[config.mk]
export PLATFORM = ihp-sg13g2
export DESIGN_NAME = pipeline_hazard_ctrl
export DESIGN_NICKNAME = d
export VERILOG_FILES = /design/src/rtl/pipeline_hazard_ctrl.sv
export SDC_FILE = /design/constraint.sdc
export NUM_CORES = 1
export LEC_CHECK = 0
export BUFFER_PORTS_ARGS = -buffer_cell sg13g2_buf_1
export CAP_MARGIN = 30
export CORE_UTILIZATION = 53
export CTS_CLUSTER_SIZE = 8
export DETAILED_ROUTE_END_ITERATION = 16
export MAX_ROUTING_LAYER = Metal4
export PLACE_DENSITY = 0.81
export REMOVE_ABC_BUFFERS = 1
export SLEW_MARGIN = 30
export SYNTH_ARGS = -nofsm -noshare
export SYNTH_HDL_FRONTEND = slang
export SYNTH_SLANG_ARGS = --single-unit
[constraint.sdc]
create_clock -name clk -period 1.6 [get_ports clk]
set_input_delay 0.16 -clock clk [delete_from_list [all_inputs] [get_ports clk]]
set_output_delay 0.16 -clock clk [all_outputs]
set_load 0.005 [all_outputs]
[src/rtl/pipeline_hazard_ctrl.sv]
// Load-use / flush / freeze hazard controller for a 5-stage pipe.
// Decodes each cycle into NORMAL, STALL, FLUSH or FREEZE and counts each event type.
module pipeline_hazard_ctrl #(
    parameter int LOAD_LAT = 1
) (
    input  logic        clk,
    input  logic        reset,
    input  logic        Mem_rd_ex,
    input  logic [4:0]  Rd_ex,
    input  logic [4:0]  Rs1_id,
    input  logic [4:0]  Rs2_id,
    input  logic        Rs1_used,
    input  logic        Rs2_used,
    input  logic        Flush_req,
    input  logic        Mem_busy,
    output logic        PC_wr,
    output logic        IF_ID_wr,
    output logic        ID_EX_wr,
    output logic        IF_ID_flush,
    output logic        ID_EX_flush,
    output logic [15:0] Stall_cnt,
    output logic [15:0] Flush_cnt,
    output logic [15:0] Freeze_cnt
);

    typedef enum logic {RUN, STALL} state_e;

    localparam logic [1:0] LAT_M1 = 2'(LOAD_LAT - 1);

    state_e      state_q, state_d;
    logic [1:0]  cnt_q, cnt_d;
    logic        pend_q, pend_d;
    logic [15:0] stall_cnt_q, flush_cnt_q, freeze_cnt_q;

    logic hazard;
    logic frz_ev, fls_ev, stl_ev;

    assign hazard = Mem_rd_ex && (Rd_ex != 5'd0) &&
                    ((Rs1_used && (Rs1_id == Rd_ex)) || (Rs2_used && (Rs2_id == Rd_ex)));

    // Cycle classification in priority order; nothing fires while reset is held.
    assign frz_ev = reset && Mem_busy;
    assign fls_ev = reset && !Mem_busy && (pend_q || Flush_req);
    assign stl_ev = reset && !Mem_busy && !(pend_q || Flush_req) &&
                    ((state_q == STALL) || hazard);

    always_comb begin
        PC_wr       = 1'b1;
        IF_ID_wr    = 1'b1;
        ID_EX_wr    = 1'b1;
        IF_ID_flush = 1'b0;
        ID_EX_flush = 1'b0;
        if (frz_ev) begin
            PC_wr    = 1'b0;
            IF_ID_wr = 1'b0;
            ID_EX_wr = 1'b0;
        end else if (fls_ev) begin
            IF_ID_flush = 1'b1;
            ID_EX_flush = 1'b1;
        end else if (stl_ev) begin
            PC_wr       = 1'b0;
            IF_ID_wr    = 1'b0;
            ID_EX_flush = 1'b1;
        end
    end

    always_comb begin
        state_d = state_q;
        cnt_d   = cnt_q;
        pend_d  = pend_q;
        if (frz_ev) begin
            pend_d = pend_q || Flush_req;
        end else if (fls_ev) begin
            pend_d  = 1'b0;
            cnt_d   = 2'd0;
            state_d = RUN;
        end else if (stl_ev) begin
            if (state_q == STALL) begin
                cnt_d = cnt_q - 2'd1;
                if (cnt_q == 2'd1) state_d = RUN;
            end else if (LOAD_LAT > 1) begin
                // Detection cycle is the first bubble; the rest come from STALL.
                state_d = STALL;
                cnt_d   = LAT_M1;
            end
        end
    end

    always_ff @(posedge clk or negedge reset) begin
        if (!reset) begin
            state_q      <= RUN;
            cnt_q        <= 2'd0;
            pend_q       <= 1'b0;
            stall_cnt_q  <= 16'd0;
            flush_cnt_q  <= 16'd0;
            freeze_cnt_q <= 16'd0;
        end else begin
            state_q <= state_d;
            cnt_q   <= cnt_d;
            pend_q  <= pend_d;
            if (stl_ev && stall_cnt_q != 16'hFFFF)  stall_cnt_q  <= stall_cnt_q + 16'd1;
            if (fls_ev && flush_cnt_q != 16'hFFFF)  flush_cnt_q  <= flush_cnt_q + 16'd1;
            if (frz_ev && freeze_cnt_q != 16'hFFFF) freeze_cnt_q <= freeze_cnt_q + 16'd1;
        end
    end

    assign Stall_cnt  = stall_cnt_q;
    assign Flush_cnt  = flush_cnt_q;
    assign Freeze_cnt = freeze_cnt_q;

endmodule

### After elaboration in Yosys (flattened, before gate mapping)

Index checks and enable logic that the tools add are counted.

* flip-flop bits (word level): 52
* output and inout port bits: 53
* word-level logic and storage cells: 58

* add/sub/neg operators: 4
* eq/ne operators: 6
* multiplexer cells: 18
* bitwise operators: 1
* reductions and logical operators: 23

Operators with widths (count)
* 16-bit by 1-bit adder with 16-bit output, second input constant: 3
* 16-bit inequality test, second input constant: 3
* 1-bit two-way mux: 15
* 1-bit logical AND: 12
* 5-bit == test: 2
* 2-bit two-way mux: 3
* 2-bit nonzero test: 3
* 5-bit nonzero test: 1
* 1-bit logical OR: 3
* 3-bit AND reduction: 1
* 2-bit by 1-bit == test with 1-bit output, second input constant: 1
* 1-bit zero test: 2
* 2-bit AND reduction: 1
* 2-bit by 1-bit subtractor with 2-bit output, second input constant: 1
* 1-bit NOT: 1

### Logic depth before layout (Yosys ltp)

Gate-level depths: netlist of run 1.

* word-level depth: 9
* gate-level depth with buffers: 8
* gate-level depth less buffers: 6

### Least setup slack after synthesis of run 1

No wires, ideal clock.

* path type: register to register
* start point: reg stall_cnt_q[0] (netlist: Stall_cnt[0])
* end point: reg stall_cnt_q[13] (netlist: Stall_cnt[13])
* setup time: 0.123 ns
* arrival: 1.073 ns
* required time: 1.477 ns
* slack: 0.404 ns
* cell stages (with the launch flop): 7
* path buffers: 1
* period minus slack after synthesis: 1.196 ns
* cells stage by stage: dfrbpq_1 > nand4_1 > buf_2 > or3_1 > nor3_1 > nand4_1 > xnor2_1

* longest elaborated chain between the ends: 2
* elaborated cells between the ends (all ways): 3

Ends and longest elaborated chain
* start, declared: RTL line 33 `logic [15:0] stall_cnt_q, flush_cnt_q, freeze_cnt_q;`
* start signal, assigned: RTL line 101 `if (stl_ev && stall_cnt_q != 16'hFFFF) stall_cnt_q <= stall_cnt_q + 16'd1;`
* parallel branches: the longest is 2 deep, another holds 16-bit by 1-bit adder with 16-bit output

Several ways; the timed one is not identified.
A chain may end at the register's enable or synchronous reset.

### Worst setup path in the final report of run 1

* start point: reg stall_cnt_q[0] (netlist: Stall_cnt[0])
* end point: reg stall_cnt_q[14] (netlist: Stall_cnt[14])

The elaborated chain is that of the path after synthesis.

==> results of run 1 <==
## cells by family after synthesis
logic type	after synthesis
XOR/XNOR	50
buffers and inverters	19
AO/OA/AOI/OAI	23
AND/OR/NAND/NOR	101
multiplexers	1
flip-flops	52
## cell usage in the layout, fill, tap and decap left out, types with 7 or more instances in the layout
cell,instances
inv_1,20
buf_4,9
xnor2_1,30
nor3_1,12
buf_1,86
nand2_1,16
xor2_1,20
nand2b_1,7
a21oi_1,9
nor2_1,12
nand3_1,16
nand4_1,9
dfrbpq_1,52
## area by class of cell
class,instances,area (sq um),area share
Sequential cell,52,2550,0.473
Multi-Input combinational cell,175,1960,0.364
Timing Repair Buffer,87,633,0.118
Clock buffer,9,131,0.0243
Inverter,16,87.1,0.0162
Clock inverter,4,21.8,0.00405
## metrics by stage
stage	total power [mW]	hold slack [ns]
after detailed placement	2.36	0.279
after floorplan	2.20	0.257
after global placement	2.35	0.277
after global routing	2.94	0.138
after CTS	2.84	0.145
final	2.82	0.161
## sequential cells by signal, summed over array words and instances (netlist names)
register / cells
pend_q: 1
cnt_q: 2
state_q: 1
Stall_cnt: 16
Flush_cnt: 16
Freeze_cnt: 16
## power by group through the flow
stage / combinational, mW / clock, mW / sequential, mW
after detailed placement: 0.280 / 0 / 2.09
final: 0.271 / 0.486 / 2.06
after global routing: 0.310 / 0.547 / 2.08
after CTS: 0.280 / 0.503 / 2.06
after floorplan: 0.133 / 0 / 2.06
after global placement: 0.273 / 0 / 2.08
## metal layers
metal | vias to the layer above | global-route usage
Metal1 | 1072 | -
Metal2 | 869 | 0.191
Metal3 | 14 | 0.115
Metal4 | 0 | 0
Metal5 | - | -
## worst max-delay path by stage
stage / endpoint / from / slack, ns
3_3_place_gp: Flush_cnt[14]$_DFFE_PN0P_ / reset / 0.11
4_1_cts: PC_wr / pend_q$_DFFE_PN0P_ / 0.12
2_1_floorplan: Stall_cnt[13]$_DFFE_PN0P_ / Stall_cnt[0]$_DFFE_PN0P_ / 0.31
5_1_grt: Stall_cnt[14]$_DFFE_PN0P_ / Stall_cnt[0]$_DFFE_PN0P_ / 0.03
6_report: Stall_cnt[14]$_DFFE_PN0P_ / Stall_cnt[0]$_DFFE_PN0P_ / 0.15
3_5_place_dp: Freeze_cnt[12]$_DFFE_PN0P_ / reset / 0.10
## critical path, delay by kind of cell, from the launching register on
| kind | cells | cell delay [ns] |
|---|---|---|
| flip-flops | 1 | 0.25 |
| multiplexers | 1 | 0.16 |
| AND/OR/NAND/NOR | 4 | 0.92 |
==> metrics.md, run 1 <==
| Metric | Value |
|---|---|
| Hold Path Depth | 3 |
| Initial DRC count | approximately 70 |
| Fillcell total | approximately 430 |
| Commonest cells post-synth | dfrbpq_1, xnor2_1, xor2_1 |
| Final hold violations | 0 |
| HP Class | input pin to flip-flop |
| Metal4 routed wirelength | about 80 microns |
| Internal | 2.30 mW |
| Simple-gate share of the synthesized area | 0.212 |
| Area leader, netlist | dfrbpq_1 |
| Startpoint types | flip-flop |
| WHS Endpoint | pend_q$_DFFE_PN0P_ |
| DRT Wirelength | 8290 microns |
| CTS Sinks | 52 |
| Post-synth top flop | dfrbpq_1 |
| CTS root buffer | buf_4 |
| PD cells | about 520 nW/um^2 |
| Worst endpoint required time | 1.71 ns |
| Largest net degree at the start of global routing | 9 |
| Max-slew headroom | 0.884 |
| Layout cell share with drive strength beyond 1 | 0.0437 |
| WL/cell | 24.2 microns |
| Total Routing Usage GR | 0.103 |
| Top sig layer | Metal4 |
| Worst skew pair latency | 0.23 ns |
| Register-to-register setup slack | 0.15 ns |
| Vias | ~2,000 |
| Mean Syn Cell Area | 18.8 sq um |
| Setup TNS | 0 ns |
| Die Y | approximately 130 microns |
| Fin crit share | 0.904 |
| CP Cell Sequence | nand4_1 > or3_1 > nor3_1 > nand3_1 > mux2_1 |
| First-pass GRT wire length | ~13,000 microns |
| DRC viols | 0 |
| Vias in the first global route | 2,094 |
| Fmax achieved | 692 MHz |
| IR drop worst, VDD | 0.00330 V |
| I/O pins | 75 |
| Antenna viol nets, final | 0 |
| DIE WIDTH | 128 microns |
| Max-fanout violation count | 0 |
| CP Max Fanout | 5 |
| Distinct cells, synth | 31 |
| Vias per inst | 5.70 |
| Clk pwr share | 0.173 |
| FF+latch count, synth | 52 |
| CP Class | flip-flop to flip-flop |
| Post-CTS Resized | 0 |
| Register area share after synthesis | 0.551 |
| Cell Area, Synth | 4620 sq um |
| Psw | 514 uW |
| Clock transition at the registers of the reported paths | 0.05 ns |
| TritonCTS Buffers | 9 |
| XOR/XNOR Fraction of Synth Area | 0.157 |
| Final Wtd Congestion | 0.749 |
| DRT Pass-1 Iters | 4 |
| Mux contribution to synthesized area | 0.00393 |
| Post-synthesis compound-gate area fraction | 0.0514 |
| CTS tree | done |
| Util after Layout | 0.640 |
| Depth of the CTS H-tree | 3 |
| Register-to-Register Path Depth | 5 |
| Area added between synthesis and finish | 16.5% |
| Metal2 Wirelength | 4410 microns |
| Cell area after layout | 5380 sq um |
| Setup Buffers After CTS | 0 |
| Global route overflow | 0 |
| Sequential share of power | 0.731 |
| Unrepaired setup endpoints after global routing | false |
| Reg2reg start | Stall_cnt[0]$_DFFE_PN0P_ |
| Slowest cell on crit path | nor3_1 |
| Top cell type's share of synthesized area | 0.551 |
| Placed cells | 328 |
| Die area | 16,500 sq um |
| Maximum capacitance violations | 0 |
| RR Endpoint | Stall_cnt[14]$_DFFE_PN0P_ |
| Final Max Tran Viols | 0 |
| Switching Share | 0.183 |
| Setup WS pre-CTS | 0.102 ns |
| Placement Cell Area | ~5200 sq um |
| Initial antenna violation count | 0 |
| Metal3 wire len | 3800 microns |
| Final setup vio count | 0 |
| CP Capture Type | flip-flop |
| Static leakage | about 210 nW |
| Cell with the most instances after synthesis | dfrbpq_1 |
| Largest family of logic cells by synthesized area | simple AND/OR/NAND/NOR gates |
| # diodes | 0 |
| Final Critical Period | 1.45 ns |
| Clk buf depth | 2 |
| Cells after Synth | 246 |
| Crit-path max cell delay | 0.26 ns |
| Logic pwr share | 0.096 |
| Rows | 24 |
| Top post-synthesis cells by area | dfrbpq_1, xnor2_1, xor2_1 |
| Clock Skews | roughly 0.0054 ns |
| Tap cells | 0 |
| Result of the run | finished clean |
| Worst EP arrival | 1.56 ns |
| Hold_buf cts | 0 |
| Fin worst setup slack | roughly 0.15 ns |
| Initial core utilization | 0.550 |
| Core Footprint | 8400 sq um |
| Port bufs | 74 |
| Layout Cells excl Fill | 343 |
| Synth warn | 1 |
| Hpwl dp | 6810 microns |
| Hold_sp | Flush_req |
| Slew @ Worst Pin | 0.290 ns |
| Fin nets | between 300 and 400 |
Power figures use the tool's default switching activity.
==> run 2, diff against run 1 <==
CORE_MARGIN = 35   (was default)
CORE_UTILIZATION = 55   (was 53)
HOLD_SLACK_MARGIN = 0.03   (was default)
PLACE_DENSITY = 0.84   (was 0.81)
clock period = 1.77 ns   (was 1.6 ns; I/O delays follow)
==> metrics.md, run 2 (synthesis results as in run 1) <==
| Metric | Value |
|---|---|
| Static leakage | 184 nW (-13%) |
| Critical path origin | pend_q$_DFFE_PN0P_ |
| CTS root buffer | buf_4 |
| Hold_sp | Flush_req |
| Antenna viol nets, final | 0 (unchanged) |
| # diodes | 0 (unchanged) |
| Metal2 Wirelength | 4920 microns (+12%) |
| Final Wtd Congestion | 0.636 (-15%) |
| Maximum capacitance violations | 0 (unchanged) |
| Register-to-Register Path Depth | 5 (unchanged) |
| Tap cells | 0 (unchanged) |
| DRT Pass-1 Iters | 4 (unchanged) |
| Die Y | 162 microns (+26%) |
| TritonCTS Buffers | 9 (unchanged) |
| Total Routing Usage GR | 0.0680 (-0.0352) |
| Worst endpoint required time | 1.59 ns (-0.12 ns) |
| WHS Endpoint | pend_q$_DFFE_PN0P_ |
| CP Max Fanout | 7 (+2) |
| First-pass GRT wire length | 14,400 microns (+7.1%) |
| Hold Path Depth | 3 (unchanged) |
| Reg2reg start | Stall_cnt[0]$_DFFE_PN0P_ |
| Power Total | 2.56 mW (-9.2%) |
| Register-to-register setup slack | 0.35 ns (+0.20 ns) |
| WL/cell | 27.7 microns (+14%) |
| Depth of the CTS H-tree | 3 (unchanged) |
| RR Endpoint | Stall_cnt[13]$_DFFE_PN0P_ |
| Initial antenna violation count | 0 (unchanged) |
| Result of the run | finished clean |
| Die area | 26,100 sq um (+59%) |
| Clock transition at the registers of the reported paths | 0.05 ns (about the same) |
| CTS Sinks | 52 (unchanged) |
| Fin nets | 360 (-0.83%) |
| Fin crit share | 0.833 |
| Metal4 routed wirelength | 182 microns (+130%) |
| Largest net degree at the start of global routing | 9 (unchanged) |
| CP Class | flip-flop to output port |
| Initial core utilization | 0.583 (+0.0330) |
| Logic pwr share | 0.101 (+0.005) |
| Worst EP arrival | 1.30 ns (-0.26 ns) |
| Post-CTS Resized | 0 (unchanged) |
| Max-slew headroom | 0.880 (-0.00392) |
| Hpwl dp | 7960 microns (+17%) |
| Clk pwr share | 0.171 (-0.002) |
| I/O pins | 75 (unchanged) |
| DRT Wirelength | 9400 microns (+13%) |
| Switching Share | 0.186 (+0.00336) |
| Worst skew pair latency | 0.23 ns (about the same) |
| Clock Skews | 0.00372 ns (-0.00164 ns) |
| Unrepaired setup endpoints after global routing | false |
| IR drop worst, VDD | 0.00528 V (+60%) |
| Fmax achieved | 678 MHz |
| HP Class | input pin to flip-flop |
| Hold_buf cts | 0 (unchanged) |
| Vias | 1,967 (+0.61%) |
| Slew @ Worst Pin | 0.300 ns (+0.00983 ns) |
| Vias per inst | 5.79 (+1.5%) |
| Max-fanout violation count | 0 (unchanged) |
| Clk buf depth | 2 (unchanged) |
| CTS tree | done |
| Psw | 475 uW (-7.6%) |
| Startpoint types | flip-flop |
| Final Critical Period | between 1 and 1.5 ns |
| Area added between synthesis and finish | 16.0% |
| Internal | 2.08 mW (-9.6%) |
| Rows | 23 (-4.2%) |
| Initial DRC count | 98 (+42%) |
| Setup TNS | 0 ns (unchanged) |
| PD cells | 477 nW/um^2 (-8.8%) |
| Final setup vio count | 0 (unchanged) |
| Setup Buffers After CTS | 0 (unchanged) |
| Most frequent cells in the layout | buf_1, dfrbpq_1, xnor2_1, inv_1, xor2_1 |
| Metal3 wire len | 4300 microns (+13%) |
| Commonest non-fill, non-tap cell in the layout | buf_1 |
| DIE WIDTH | 162 microns (+26%) |
| DRC viols | 0 (unchanged) |
| Vias in the first global route | 2,143 (+2.3%) |
| Layout cell share with drive strength beyond 1 | 0.0412 (-0.00256) |
| Global route overflow | 0 (unchanged) |
| Final Max Tran Viols | 0 (unchanged) |
| Sequential share of power | 0.728 (-0.003) |
| Final hold violations | 0 (unchanged) |
| CP Capture Type | output port |
| Port bufs | 74 (unchanged) |
| Core Footprint | 7930 sq um (-5.7%) |
==> run 2: metrics by stage <==
step | utilization | instance area [sq um] | hold WS [ns] | instances | worst slack, ns
finish | 0.676 | 5360 | 0.190 | 340 | 0.296
global route | 0.676 | 5360 | 0.196 | 340 | 0.143
CTS | 0.676 | 5360 | 0.174 | 340 | 0.271
detailed placement | 0.657 | 5210 | 0.278 | 327 | 0.291
global placement | 0.657 | 5210 | 0.276 | 327 | 0.365
floorplan | - | 4600 | 0.274 | 243 | 0.481
==> run 2: area by class of cell <==
class / instances / area [sq um]
Clock buffer: 9 / 131
Sequential cell: 52 / 2550
Timing Repair Buffer: 84 / 610
Fill cell: 388 / 2570
Multi-Input combinational cell: 175 / 1960
Clock inverter: 4 / 21.8
Inverter: 16 / 87.1
==> run 2: worst max-delay path by stage <==
stage                                end  depth (start not counted)
2_1_floorplan  Stall_cnt[13]$_DFFE_PN0P_                          5
3_3_place_gp   Stall_cnt[13]$_DFFE_PN0P_                          7
3_5_place_dp   Stall_cnt[13]$_DFFE_PN0P_                          7
4_1_cts                            PC_wr                          6
5_1_grt                         IF_ID_wr                          6
6_report                           PC_wr                          6
==> run 2: worst max-delay path, stage by stage (launching register included) <==
cell and delay (ns):
dfrbpq_1 0.20, nor2_2 0.14, nand2_1 0.12, or2_1 0.12, o21ai_1 0.25, a21oi_1 0.13
buf_1 0.11
==> run 2: per-layer routing <==
layer / global-route usage / part of all wire / vias to the layer above
Metal3: 0.0807 / 0.46 / 39
Metal1: - / - / 1064
Metal5: - / 0 / -
Metal2: 0.120 / 0.52 / 864
Metal4: 0 / 0.019 / 0
==> run 2: power by group through the flow <==
| stage | Combinational (mW) | Clock [mW] | Sequential (mW) |
|---|---|---|---|
| after detailed placement | 0.266 | 0 | 1.88 |
| final | 0.258 | 0.437 | 1.86 |
| after global placement | 0.259 | 0 | 1.87 |
| after floorplan | 0.120 | 0 | 1.87 |
| after global routing | 0.294 | 0.489 | 1.87 |
| after CTS | 0.269 | 0.449 | 1.86 |
